## src/rtl/repsub_div.sv

```systemverilog
// repsub_div: unsigned divider by repeated subtraction.
// Dividend arrives on din with start, divisor on din the next cycle.
// Quotient/remainder are returned with a one-cycle done pulse and held until
// the next accepted start.
module repsub_div #(
    parameter int WIDTH = 16
) (
    input  logic             clk,
    input  logic             rst_n,
    input  logic             start,
    input  logic [WIDTH-1:0] din,
    output logic             busy,
    output logic             done,
    output logic             dz_err,
    output logic [WIDTH-1:0] quot,
    output logic [WIDTH-1:0] rem
);

    typedef enum logic [1:0] {
        IDLE   = 2'd0,
        LOAD_D = 2'd1,
        CALC   = 2'd2,
        DONE   = 2'd3
    } state_t;

    state_t           state_q, state_d;
    logic [WIDTH-1:0] rem_q, rem_d;
    logic [WIDTH-1:0] quot_q, quot_d;
    logic [WIDTH-1:0] div_q, div_d;
    logic             dz_q, dz_d;
    logic             busy_q, busy_d;
    logic             done_q, done_d;

    // Next-state and datapath updates; busy/done are derived from the next
    // state so they are registered yet aligned with the state they describe.
    always_comb begin
        state_d = state_q;
        rem_d   = rem_q;
        quot_d  = quot_q;
        div_d   = div_q;
        dz_d    = dz_q;
        case (state_q)
            IDLE: begin
                if (start) begin
                    rem_d   = din;
                    quot_d  = '0;
                    dz_d    = 1'b0;
                    state_d = LOAD_D;
                end
            end
            LOAD_D: begin
                div_d = din;
                if (din == '0) begin
                    // Divide by zero: saturate quotient, keep dividend in rem.
                    dz_d    = 1'b1;
                    quot_d  = '1;
                    state_d = DONE;
                end else begin
                    state_d = CALC;
                end
            end
            CALC: begin
                if (rem_q >= div_q) begin
                    rem_d  = rem_q - div_q;
                    quot_d = quot_q + WIDTH'(1);
                end else begin
                    state_d = DONE;
                end
            end
            DONE: begin
                state_d = IDLE;
            end
            default: begin
                state_d = IDLE;
            end
        endcase
        busy_d = (state_d != IDLE);
        done_d = (state_d == DONE);
    end

    // State and result registers with synchronous active-low reset.
    always_ff @(posedge clk) begin
        if (!rst_n) begin
            state_q <= IDLE;
            rem_q   <= '0;
            quot_q  <= '0;
            div_q   <= '0;
            dz_q    <= 1'b0;
            busy_q  <= 1'b0;
            done_q  <= 1'b0;
        end else begin
            state_q <= state_d;
            rem_q   <= rem_d;
            quot_q  <= quot_d;
            div_q   <= div_d;
            dz_q    <= dz_d;
            busy_q  <= busy_d;
            done_q  <= done_d;
        end
    end

    assign busy   = busy_q;
    assign done   = done_q;
    assign dz_err = dz_q;
    assign quot   = quot_q;
    assign rem    = rem_q;

endmodule

```

## config.mk

```make
export PLATFORM = asap7
export DESIGN_NAME = repsub_div
export DESIGN_NICKNAME = d
export VERILOG_FILES = /design/src/rtl/repsub_div.sv
export SDC_FILE = /design/constraint.sdc
export NUM_CORES = 1
export LEC_CHECK = 0
export BUFFER_PORTS_ARGS = -buffer_cell BUFx3_ASAP7_75t_R
export CAP_MARGIN = 20
export CORE_ASPECT_RATIO = 0.9
export CORE_MARGIN = 1.5
export CORE_UTILIZATION = 55
export CORNER = TC
export DETAILED_ROUTE_END_ITERATION = 10
export PLACE_DENSITY = 0.84
export RECOVER_POWER = 50
export SETUP_SLACK_MARGIN = 30.0
export SYNTH_ARGS = -nofsm -noshare
export SYNTH_HDL_FRONTEND = slang
export SYNTH_SLANG_ARGS = --single-unit
```

## constraint.sdc

```tcl
# times in ps, capacitances in fF
create_clock -name clk -period 895 [get_ports clk]
set_clock_uncertainty 15 [all_clocks]
set_input_delay 268.5 -clock clk [delete_from_list [all_inputs] [get_ports clk]]
set_output_delay 268.5 -clock clk [all_outputs]
set_load 1 [all_outputs]
```

# == Word level (Yosys, flattened, before mapping) ==
# Cells that the tools add are included.
# totals
reg_bits,53
latchBits,0
ram_bits,0
rom_bits,0
input_bits,19
output_inout_bits,35
elab_cells,40
n_memories,0
# op_classes
n_addsub,2
n_mul,0
n_div,0
n_lt_le_gt_ge,1
eq_ne,7
n_shift,0
mux,14
n_bitwise,0
reduce_logical,9
# ops
op,count
$mux W16,5
$pmux W16 S3,1
$pmux W16 S2,1
$add A16 B1 Y16 const B,1
$ge A16 B16 Y1,1
$logic_not A16 Y1,1
$sub A16 B16 Y16,1
$pmux W2 S4,1
$eq A2 B2 Y1 const B,3
$ne A2 B2 Y1 const B,3
$reduce_and A3 Y1,2
$reduce_bool A2 Y1,3
$mux W2,2
$reduce_and A4 Y1,1
$mux W1,3
$reduce_bool A3 Y1,1
$eq A2 B1 Y1 const B,1
$logic_not A2 Y1,1
$pmux W1 S2,1

# == Longest topological paths before layout ==
# Gate-level depths: netlist of run 1.
# logic_depth
ltp_word,4
mapped_depth,12
ltp_nobuf,11

# == Worst setup path before layout of run 1 ==
# Ideal clock, no wire load.
# synth_path
kind,in2reg
startpoint,input port din[12]
endpoint,register quot_q[10] (netlist: quot[10])
setup_ps,20.3
arrival_time_ps,507.8
required_ps,859.7
slack_ps,351.8
stages,8
path_buffers,1
path_cell_list,OR4x1 -> OR5x1 -> NOR3x1 -> OR2x2 -> OA21x2 -> BUFx2 -> AO21x1 -> AND3x1
# synth_via
elab_chain_len,3
# synth_rtl
element,line,rtl
from (decl),11,"input logic [WIDTH-1:0] din,"
$logic_not A16 Y1,53,if (din == '0) begin
$ne A2 B2 Y1 (no line),-,
$reduce_and A4 Y1 (no line),-,
to (signal assigned),94,quot_q <= quot_d;
to (decl),28,"logic [WIDTH-1:0] quot_q, quot_d;"
# No other way between the ends.
# A chain may end at the register's enable or synchronous reset.

# == Worst setup path in the final report of run 1 ==
# layout_path
startpoint,register state_q[1]
endpoint,register rem_q[4] (netlist: rem[4])
# layout_via
elab_chain_len,3
elab_cells_between_ends,7
cone_classes,eq/ne (3); mux (1); reduce/logical (3)
# layout_rtl
element,line,rtl
from (decl),26,"state_t state_q, state_d;"
from (signal assigned),92,state_q <= state_d;
$eq A2 B2 Y1 / $logic_not A2 Y1 (equally long branches),42,case (state_q)
$ne A2 B2 Y1 (no line) / $reduce_bool A2 Y1 (equally long branches),-,
$reduce_and A3 Y1 (no line),-,
to (signal assigned),93,rem_q <= rem_d;
to (decl),27,"logic [WIDTH-1:0] rem_q, rem_d;"
# Several ways; a longest one is shown, not always the timed one.

==> flow_summary.toml, run 1 <==
[hold_path]
holdPathStages = 1
hold_start = "quot[3]"
worstHoldEndpoint = "quot[3]"
hold_path_class = "reg2reg"

[yosys]
synth.avg_cell_area_um2 = 0.120
yosysMostFrequentCell = "INVx1_ASAP7_75t_R"
synthArstFlopShare = 0
synth.cells.most_frequent = "62 x INVx1_ASAP7_75t_R, 53 x DFFHQNx1_ASAP7_75t_R, 37 x OA211x2_ASAP7_75t_R"
netlist_area_um2 = 54.8
ys_ff_latch = 53
synth_sequential_area_ratio = 0.282
post_syn_instances = 458
synthFlopType = "DFFHQNx1_ASAP7_75t_R"
synth.yosys.warnings = 1
syn-num-nets = 478
number_of_distinct_library_cells_after_synthesis = 35
share_of_the_synthesized_area_in_the_top_cell_type = 0.282
synth.top_cells.by_area = "DFFHQNx1_ASAP7_75t_R 28%, OA211x2_ASAP7_75t_R 7.9%, AO21x1_ASAP7_75t_R 5.6%"
yosysTopAreaCell = "DFFHQNx1_ASAP7_75t_R"

[power_and_ir_drop]
p_leak_nw = 51.6
irDropWorstVdd_uv = 1840
share_clk_of_total_power = 0.145
seqPwrFrac = 0.358
power_report.internal_total_uw = 157
p_sw_frac = 0.387
cellPowerDensity_mw_per_mm2 = 4260
net-switching-power_uw = 99.2
comb_power_share = 0.497

[finish]
nets = 515
drive_gt1_frac = 0.387
area_growth_syn_to_layout_pct = 9.73
final_cell_area_um2 = 60.2
insertedDiodeCount = 0

[sta]
final.min_clock_period_ps = 518
max_transition_viols_final = 0
fmaxAchievable_ghz = 1.93
share_of_the_clock_period_used_by_the_worst_path_after_layout = 0.579
worst-slew-pin-transition_ps = 201
worst_slack_ps = 377
hold_violations = 0
fin_tns_setup_ps = 0
rsz0062_at_grt = "false"
finalSetupViolCount = 0
slew-limit-headroom = 0.371

[clock_tree]
clkSlewWorstSetupHoldPaths_ps = 58
cts_resized = 0
clock_tree_from_tritoncts = "built"
cts.htree.levels = 2
clock_latency_ps = 64
cts_num_sinks = 53
clockRootBuffer = "BUFx2_ASAP7_75t_R"
cts_setup_buffers = 0
hold_fix_buffers_cts = 0
tritoncts.num_buffers = 5
clk_path_buf_depth = 2

[routing]
drt.antenna.violating_nets = 0
vias = 4353
vias_per_cell = 7.72
initialDrtViolationCount = 154
routed_wl_um = 1210
drt_drc_violations_left = 0
post_drt_wl_per_cell_um = 2.14
drt_first_pass_iters = 4

[critical_path]
slowest_delay_ps = 107
critical_path.cell_chain = "INVx1 -> NAND2x1 -> AO21x1 -> AO221x1 -> OAI21x1 -> OR2x2 -> OA211x2"
worst_path_fanout_max = 24
crit_path_end_kind = "flop"
critical_path_required_ps = 929
crit_slowest_cell = "INVx1_ASAP7_75t_R"
worst_r2r_startpoint = "state_q[1]"
critPathLaunchType = "flop"
worstRegToRegCells = 7
r2r_slack_ps = 377
worst-setup-path-type = "reg2reg"
critical_path_arrival_ps = 552
r2r-end = "rem[4]"

[floorplanning]
height_of_the_die_um = 12.5
boundaryPins = 54
die-area_um2 = 169
core_um2 = 96.2
die_x_um = 13.5
rows = 34
start_util = 0.570

[run]
cap_viol_max_count = 0

[place]
pre_cts_slack_ps = 319
place_hpwl_um = 857
place_congestion = 0.536
post_dp_cell_area_um2 = 59.7
port-buffer-count = 53

[global_routing]
grt_pass1_wl_um = 1920
vias_in_the_first_global_route = 4036
grt-ovfl-total = 0
grt_usage = 0.0859
largest_net_degree_at_the_start_of_global_routing = 39

[run_status]
outcome = "completed"
## worst max-delay path by stage
stage	from	endpoint	slack, ps	depth (start not counted)
6_report	state_q[1]	rem[4]	377	7
2_1_floorplan	din[12]	quot[10]	352	8
5_1_grt	state_q[1]	rem[4]	368	7
3_3_place_gp	din[12]	quot[5]	326	8
3_5_place_dp	din[12]	quot[5]	319	8
4_1_cts	din[12]	quot[11]	385	8
## critical path: cells and delay by family, from the launching register on
kind	cells	cell delay, ps
AOI/OAI and AO/OA	4	203
buffers and inverters	1	107
DFF	1	96
and+or+nand+nor	2	76
## kinds of logic (layout without fill, tap and decap cells)
family / Yosys count / in the layout / share of synthesized area
AOI/OAI and AO/OA: 145 / 145 / 0.308
DFF: 53 / 53 / 0.282
and+or+nand+nor: 138 / 138 / 0.231
xor gates and xnor gates: 22 / 22 / 0.0644
adders and majority gates: 12 / 12 / 0.0301
buffers and inverters: 88 / 126 / 0.0846
## layer usage
| metal | track usage | part of all wire | wire, um |
|---|---|---|---|
| M2 | 0.194 | 0.35 | 427 |
| M3 | 0.184 | 0.50 | 602 |
| M4 | 0.0208 | 0.12 | 144 |
| M5 | 0.0148 | 0.027 | 32 |
| M6 | 0 | 0 | 0 |
| M7 | 0 | 0 | 0 |
## state kept, by name (all words and copies together), names as in the netlist
signal   count
done         1
busy         1
quot        16
dz_err       1
rem         16
div_q       16
state_q      2
## cells in the final DEF (no fill, tap or decap), types with 4 or more instances in the layout
cell	n
DFFHQNx1_ASAP7_75t_R	53
OA211x2_ASAP7_75t_R	37
AOI21x1_ASAP7_75t_R	10
AND2x2_ASAP7_75t_R	16
OR3x1_ASAP7_75t_R	34
OR5x1_ASAP7_75t_R	4
AND3x1_ASAP7_75t_R	18
BUFx3_ASAP7_75t_R	30
OR4x1_ASAP7_75t_R	4
NAND2x1_ASAP7_75t_R	33
AOI211x1_ASAP7_75t_R	9
XNOR2x2_ASAP7_75t_R	18
BUFx2_ASAP7_75t_R	30
NOR2x1_ASAP7_75t_R	9
XOR2x2_ASAP7_75t_R	4
OR2x2_ASAP7_75t_R	12
AO21x1_ASAP7_75t_R	35
INVx1_ASAP7_75t_R	62
MAJx2_ASAP7_75t_R	11
AO221x1_ASAP7_75t_R	5
OAI21x1_ASAP7_75t_R	12
OA21x2_ASAP7_75t_R	25
## power groups by stage
stage                     clock [mW]  sequential [mW]  combinational (mW)
final                         0.0372           0.0917               0.127
after detailed placement           0           0.0949               0.127
after CTS                     0.0373           0.0917               0.127
after global routing          0.0393           0.0924               0.132
after global placement             0           0.0946               0.125
after floorplan                    0           0.0930               0.111
## final cells by class
| class | count | area (um2) |
|---|---|---|
| clock inverter | 2 | 0.204 |
| fill | 531 | 36.0 |
| sequential | 53 | 15.5 |
| tap | 68 | 1.98 |
| multi-input combinational | 317 | 34.7 |
| clock buffer | 6 | 0.569 |
| timing repair buffer | 55 | 4.45 |
| inverter | 63 | 2.77 |
## stage by stage
stage	util	hold slack (ps)	power (mW)	instances
2_1_floorplan	-	44.8	0.204	458
3_3_place_gp	0.621	47.5	0.220	556
3_5_place_dp	0.621	49.3	0.222	556
4_1_cts	0.629	49.1	0.256	564
5_1_grt	0.626	52.4	0.264	564
6_report	0.626	48.2	0.256	564
Power figures use the tool's default switching activity.
==> run 2: changes to the inputs <==
--- a/config.mk
+++ b/config.mk
@@ -5,6 +5,7 @@
 export SDC_FILE = /design/constraint.sdc
 export NUM_CORES = 1
 export LEC_CHECK = 0
+export ABC_AREA = 1
 export BUFFER_PORTS_ARGS = -buffer_cell BUFx3_ASAP7_75t_R
 export CAP_MARGIN = 20
 export CORE_ASPECT_RATIO = 0.9
@@ -12,7 +13,7 @@
 export CORE_UTILIZATION = 55
 export CORNER = TC
 export DETAILED_ROUTE_END_ITERATION = 10
-export PLACE_DENSITY = 0.84
+export PLACE_DENSITY = 0.83
 export RECOVER_POWER = 50
 export SETUP_SLACK_MARGIN = 30.0
 export SYNTH_ARGS = -nofsm -noshare
==> constraint.sdc (replaced) <==
# times in ps, capacitances in fF
create_clock -name clk -period 535 [get_ports clk]
set_clock_uncertainty 15 [all_clocks]
set_input_delay 160.5 -clock clk [delete_from_list [all_inputs] [get_ports clk]]
set_output_delay 160.5 -clock clk [all_outputs]
set_load 1 [all_outputs]
==> flow_summary.toml, run 2 <==
[finish]
layout.cells.most_common = "NAND2x1_ASAP7_75t_R"
post_layout_nonfiller_instances = 703
nets = 646
drive_gt1_frac = 0.236
area_growth_syn_to_layout_pct = 7.66
layout.cells.most_common_list = "90 x NAND2x1_ASAP7_75t_R, 79 x INVx1_ASAP7_75t_R, 71 x AOI21x1_ASAP7_75t_R, 65 x NOR2x1_ASAP7_75t_R, 53 x DFFHQNx1_ASAP7_75t_R"
insertedDiodeCount = 0

[sta]
fin_tns_setup_ps = 0
final.min_clock_period_ps = 429
slew-limit-headroom = 0.0241
max_transition_viols_final = 0
worst_slack_ps = 106
hold_violations = 0
whs_ps = 51.1
rsz0062_at_grt = "false"
share_of_the_clock_period_used_by_the_worst_path_after_layout = 0.802
finalSetupViolCount = 0
worst-slew-pin-transition_ps = 312
fmaxAchievable_ghz = 2.33

[floorplanning]
die-area_um2 = 199
boundaryPins = 54
start_util = 0.566
core_um2 = 120
die_x_um = 14.7
height_of_the_die_um = 13.5
rows = 38

[routing]
wl_m3_um = 693
drt.antenna.violating_nets = 0
routed_wl_um = 1370
drt_first_pass_iters = 4
post_drt_wl_per_cell_um = 1.95
m4_wirelength_um = 125
vias_per_cell = 6.92
vias = 4864
initialDrtViolationCount = 89
wl_m2_um = 514
drt_drc_violations_left = 0

[run_status]
outcome = "completed"

[yosys]
ys_ff_latch = 53
synthFlopType = "DFFHQNx1_ASAP7_75t_R"
synth.cells.most_frequent = "90 x NAND2x1_ASAP7_75t_R, 71 x AOI21x1_ASAP7_75t_R, 67 x INVx1_ASAP7_75t_R"
share_of_the_synthesized_area_in_the_top_cell_type = 0.228
yosysTopAreaCell = "DFFHQNx1_ASAP7_75t_R"
yosysMostFrequentCell = "NAND2x1_ASAP7_75t_R"
syn-num-nets = 608
number_of_distinct_library_cells_after_synthesis = 35
synth.top_cells.by_area = "DFFHQNx1_ASAP7_75t_R 23%, AOI21x1_ASAP7_75t_R 12%, NAND2x1_ASAP7_75t_R 12%"
synth.avg_cell_area_um2 = 0.115
netlist_area_um2 = 67.8
synthArstFlopShare = 0
synth_sequential_area_ratio = 0.228
synth.yosys.warnings = 1
post_syn_instances = 588

[place]
pre_cts_slack_ps = 110
place_congestion = 0.550
place_hpwl_um = 1080
placed_cells = 695
port-buffer-count = 53

[run]
cap_viol_max_count = 0

[critical_path]
critical_path.top_delay_family = "simple AND/OR/NAND/NOR gates"
critical_path_arrival_ps = 463
worst_path_most_repeated_cell = "AOI21x1_ASAP7_75t_R"
critPathLaunchType = "flop"
critical_path_required_ps = 569
worst-path-buf-inv = 2
crit_slowest_cell = "DFFHQNx1_ASAP7_75t_R"
worst-setup-path-type = "reg2reg"
crit_path_end_kind = "flop"
slowest_delay_ps = 71
critical_path.cell_chain = "INVx1 -> NOR2x1 -> FAx1 -> OAI21x1 -> AOI21x1 -> NAND2x1 -> AOI21x1 -> OAI21x1 -> NOR2x2 -> INVx6 -> NAND2x1 -> AOI21x1"
worst_path_fanout_max = 17

[power_and_ir_drop]
p_leak_nw = 59.2
cellPowerDensity_mw_per_mm2 = 7480
irDropWorstVdd_uv = 2140

[clock_tree]
clockRootBuffer = "BUFx4_ASAP7_75t_R"
hold_fix_buffers_cts = 0
cts.htree.levels = 2
clk_path_buf_depth = 2
cts_setup_buffers = 0
tritoncts.num_buffers = 5
cts_num_sinks = 53
clock_tree_from_tritoncts = "built"
cts_resized = 0
clock_latency_ps = 63
clkSlewWorstSetupHoldPaths_ps = 33

[global_routing]
vias_in_the_first_global_route = 4647
grt_usage = 0.0866
grt-ovfl-total = 0
largest_net_degree_at_the_start_of_global_routing = 29
grt_pass1_wl_um = 2210

[hold_path]
hold_path_class = "reg2reg"
[run 2: cell count changes after synthesis, sizes merged, moves of 21 or more]
cell   before  now
OR3        34    0
NAND2      33   94
AOI21      10   71
OAI21      12   48
INV        63   87
OA211      37    1
NOR2        9   69
XOR2        4   25
[run 2: logic make-up (layout without fill, tap and decap cells)]
kind of cell,count (synthesis),count (layout),share of synthesized area
flops,53,53,0.228
compound gates,181,181,0.297
buf+inv,115,154,0.103
xor+xnor,37,37,0.0888
fa+ha+maj,2,2,0.00495
simple gates,200,200,0.278
[run 2: worst paths after layout]
path	from	end	slack [ps]	depth (start not counted)
worst min-delay path	div_q[4]	div_q[4]	51	1
worst max-delay path	rem[0]	quot[13]	106	12
worst min register to register	div_q[4]	div_q[4]	51	1
worst max register to register	rem[0]	quot[13]	106	12
[run 2: metal layers]
| layer | up-vias | share of wire | track usage |
|---|---|---|---|
| M7 | - | 0 | 0 |
| M3 | 277 | 0.50 | 0.188 |
| M2 | 2610 | 0.37 | 0.185 |
| M6 | 0 | 0 | 0 |
| M5 | 0 | 0.029 | 0.0212 |
| M1 | 1932 | - | - |
| M4 | 45 | 0.091 | 0.0239 |
[run 2: cell type report]
cell class,instances,area (um2)
Tap cell,76,2.22
Timing Repair Buffer,59,4.93
Inverter,87,3.99
Multi-Input combinational cell,420,45.4
Clock inverter,3,0.510
Clock buffer,5,0.510
Sequential cell,53,15.5
Fill cell,656,46.7
[run 2: metrics by stage]
step                      total power [mW]  cell area [um2]  utilization
final                                0.546             73.0        0.610
after floorplan                      0.450             67.8            -
after detailed placement             0.488             72.4        0.605
after global routing                 0.567             73.0        0.610
after CTS                            0.549             73.4        0.613
after global placement               0.483             72.4        0.605
[run 2: report_power, final]
part | internal (mW) | leakage, nW | switching (mW)
registers | 0.141 | 11.9 | 0.0218
logic | 0.124 | 46.4 | 0.195
clock network | 0.0207 | 0.969 | 0.0435
total | 0.285 | 59.2 | 0.261
[run 2: worst reg2reg max path, delay by kind of cell (launching register included)]
kind | cells | stage delay, ps
and+or+nand+nor | 4 | 121
DFF | 1 | 71
AOI/OAI and AO/OA | 5 | 104
adders and majority gates | 1 | 30
buffers and inverters | 2 | 74
==> run 3: changes to the inputs <==
==> constraint.sdc (replaced) <==
# times in ps, capacitances in fF
create_clock -name clk -period 405 [get_ports clk]
set_clock_uncertainty 15 [all_clocks]
set_input_delay 121.5 -clock clk [delete_from_list [all_inputs] [get_ports clk]]
set_output_delay 121.5 -clock clk [all_outputs]
set_load 1 [all_outputs]
==> flow_summary.toml, run 3 (synthesis gave the netlist of run 2 again) <==
[run_status]
outcome = "completed"

[global_routing]
use_m2 = 0.189
grt-ovfl-total = 0
globalRoutem3Util = 0.179
grt.busiest_layer = "M2"
largest_net_degree_at_the_start_of_global_routing = 25
grt_usage = 0.0856
use_m4 = 0.0251
vias_in_the_first_global_route = 4664
grt_pass1_wl_um = 2200

[place]
place_congestion = 0.571
place_hpwl_um = 1080
port-buffer-count = 53
placed_cells = 702
post_dp_cell_area_um2 = 73.1
pre_cts_slack_ps = 19.4

[finish]
post_layout_nonfiller_instances = 720
nets = 663
layout.cells.most_common_list = "90 x NAND2x1_ASAP7_75t_R, 78 x INVx1_ASAP7_75t_R, 71 x AOI21x1_ASAP7_75t_R, 65 x NOR2x1_ASAP7_75t_R, 59 x BUFx3_ASAP7_75t_R"
layout.cells.most_common = "NAND2x1_ASAP7_75t_R"
drive_gt1_frac = 0.258
area_growth_syn_to_layout_pct = 9.87
insertedDiodeCount = 0
number_of_filler_cells_placed_in_the_layout = 664
final_cell_area_um2 = 74.5

[sta]
fin_tns_setup_ps = 0
fmaxAchievable_ghz = 2.71
share_of_the_clock_period_used_by_the_worst_path_after_layout = 0.912
final.min_clock_period_ps = 369
rsz0062_at_grt = "true"
finalSetupViolCount = 0
worst_slack_ps = 35.8
max_transition_viols_final = 0
slew-limit-headroom = 0.556
worst-slew-pin-transition_ps = 142
hold_violations = 0

[clock_tree]
clockRootBuffer = "BUFx4_ASAP7_75t_R"
tritoncts.num_buffers = 5
cts.htree.levels = 2
clkSlewWorstSetupHoldPaths_ps = 32
clock_tree_from_tritoncts = "built"
cts_num_sinks = 53
clock_latency_ps = 62
clk_path_buf_depth = 2

[hold_path]
worstHoldEndpoint = "div_q[10]"
hold_start = "div_q[10]"
hold_path_class = "reg2reg"
holdPathStages = 1

[power_and_ir_drop]
cellPowerDensity_mw_per_mm2 = 9900
power_report.internal_total_uw = 393
p_leak_nw = 61.6
comb_power_share = 0.593
p_sw_frac = 0.467
net-switching-power_uw = 345
share_clk_of_total_power = 0.118
seqPwrFrac = 0.289
total_power_uw = 737
irDropWorstVdd_uv = 2900

[floorplanning]
die_x_um = 14.7
core_um2 = 120
die-area_um2 = 199
rows = 38
height_of_the_die_um = 13.5
boundaryPins = 54
start_util = 0.566

[routing]
m4_wirelength_um = 132
wl_m3_um = 689
wl_m2_um = 506
post_drt_wl_per_cell_um = 1.89
drt_drc_violations_left = 0
vias = 4916
initialDrtViolationCount = 76
drt.antenna.violating_nets = 0
routed_wl_um = 1360
drt_first_pass_iters = 4
vias_per_cell = 6.83

[critical_path]
worst_r2r_startpoint = "rem[0]"
worstRegToRegCells = 12
r2r_slack_ps = 36
worst-setup-path-type = "reg2reg"
worst_path_fanout_max = 9
crit_path_end_kind = "flop"
r2r-end = "rem[1]"
critPathLaunchType = "flop"
critical_path_required_ps = 437
critical_path_arrival_ps = 401

[run]
cap_viol_max_count = 0
run 3: final cells by class:
cell class	instances	area [um2]	area share
timing repair buffer	76	6.59	0.0885
multi-input combinational	420	45.4	0.609
sequential	53	15.5	0.208
tap	76	2.22	0.0298
clock inverter	2	0.219	0.00294
inverter	87	4.01	0.0538
clock buffer	6	0.627	0.00842
run 3: timing repair:
action | CTS | global route
pin swaps | 2 | 2
hold buffers | 0 | 0
hold endpoints to repair | 0 | 0
resized for setup | 0 | 2
endpoints found under the setup margin | 20 | 27
setup buffers | 4 | 6
run 3: power by group through the flow:
stage               sequential (mW)  clock, mW  combinational, mW
floorplan                     0.213          0              0.382
global placement              0.221          0              0.424
detailed placement            0.221          0              0.428
CTS                           0.214     0.0883              0.434
global route                  0.215     0.0925              0.458
finish                        0.213     0.0867              0.437
run 3: how the worst max path moves through the flow:
stage                     depth (start not counted)  slack [ps]      from      end
after CTS                                        11          33  div_q[1]   rem[1]
after global routing                             12          21    rem[0]   rem[1]
after global placement                           11          28  div_q[1]  quot[4]
final                                            12          36    rem[0]   rem[1]
after detailed placement                         11          19  div_q[1]  quot[5]
after floorplan                                  13          35    rem[0]  quot[2]
run 3: routing by layer:
layer  share of wire  up-vias
M4             0.097       40
M1                 -     1968
M2              0.37     2642
M3              0.51      266
M7                 0        -
M6                 0        0
M5             0.026        0
run 3: through the flow:
| stage | utilization | hold slack [ps] |
|---|---|---|
| 3_3_place_gp | 0.611 | 51.0 |
| 3_5_place_dp | 0.611 | 51.9 |
| 5_1_grt | 0.622 | 53.1 |
| 2_1_floorplan | - | 49.2 |
| 4_1_cts | 0.621 | 50.9 |
| 6_report | 0.622 | 50.5 |
run 3: worst max-delay path, cell delays in order, from the launching register on:
cell	delay, ps
DFFHQNx1_ASAP7_75t_R	59
INVx1_ASAP7_75t_R	24
NOR2x1_ASAP7_75t_R	23
FAx1_ASAP7_75t_R	40
OAI21x1_ASAP7_75t_R	21
AOI21x1_ASAP7_75t_R	21
NAND2x1_ASAP7_75t_R	13
AOI21x1_ASAP7_75t_R	19
OAI21x1_ASAP7_75t_R	25
NOR2x2_ASAP7_75t_R	33
BUFx6f_ASAP7_75t_R	32
NAND2x1_ASAP7_75t_R	14
AOI21x1_ASAP7_75t_R	12
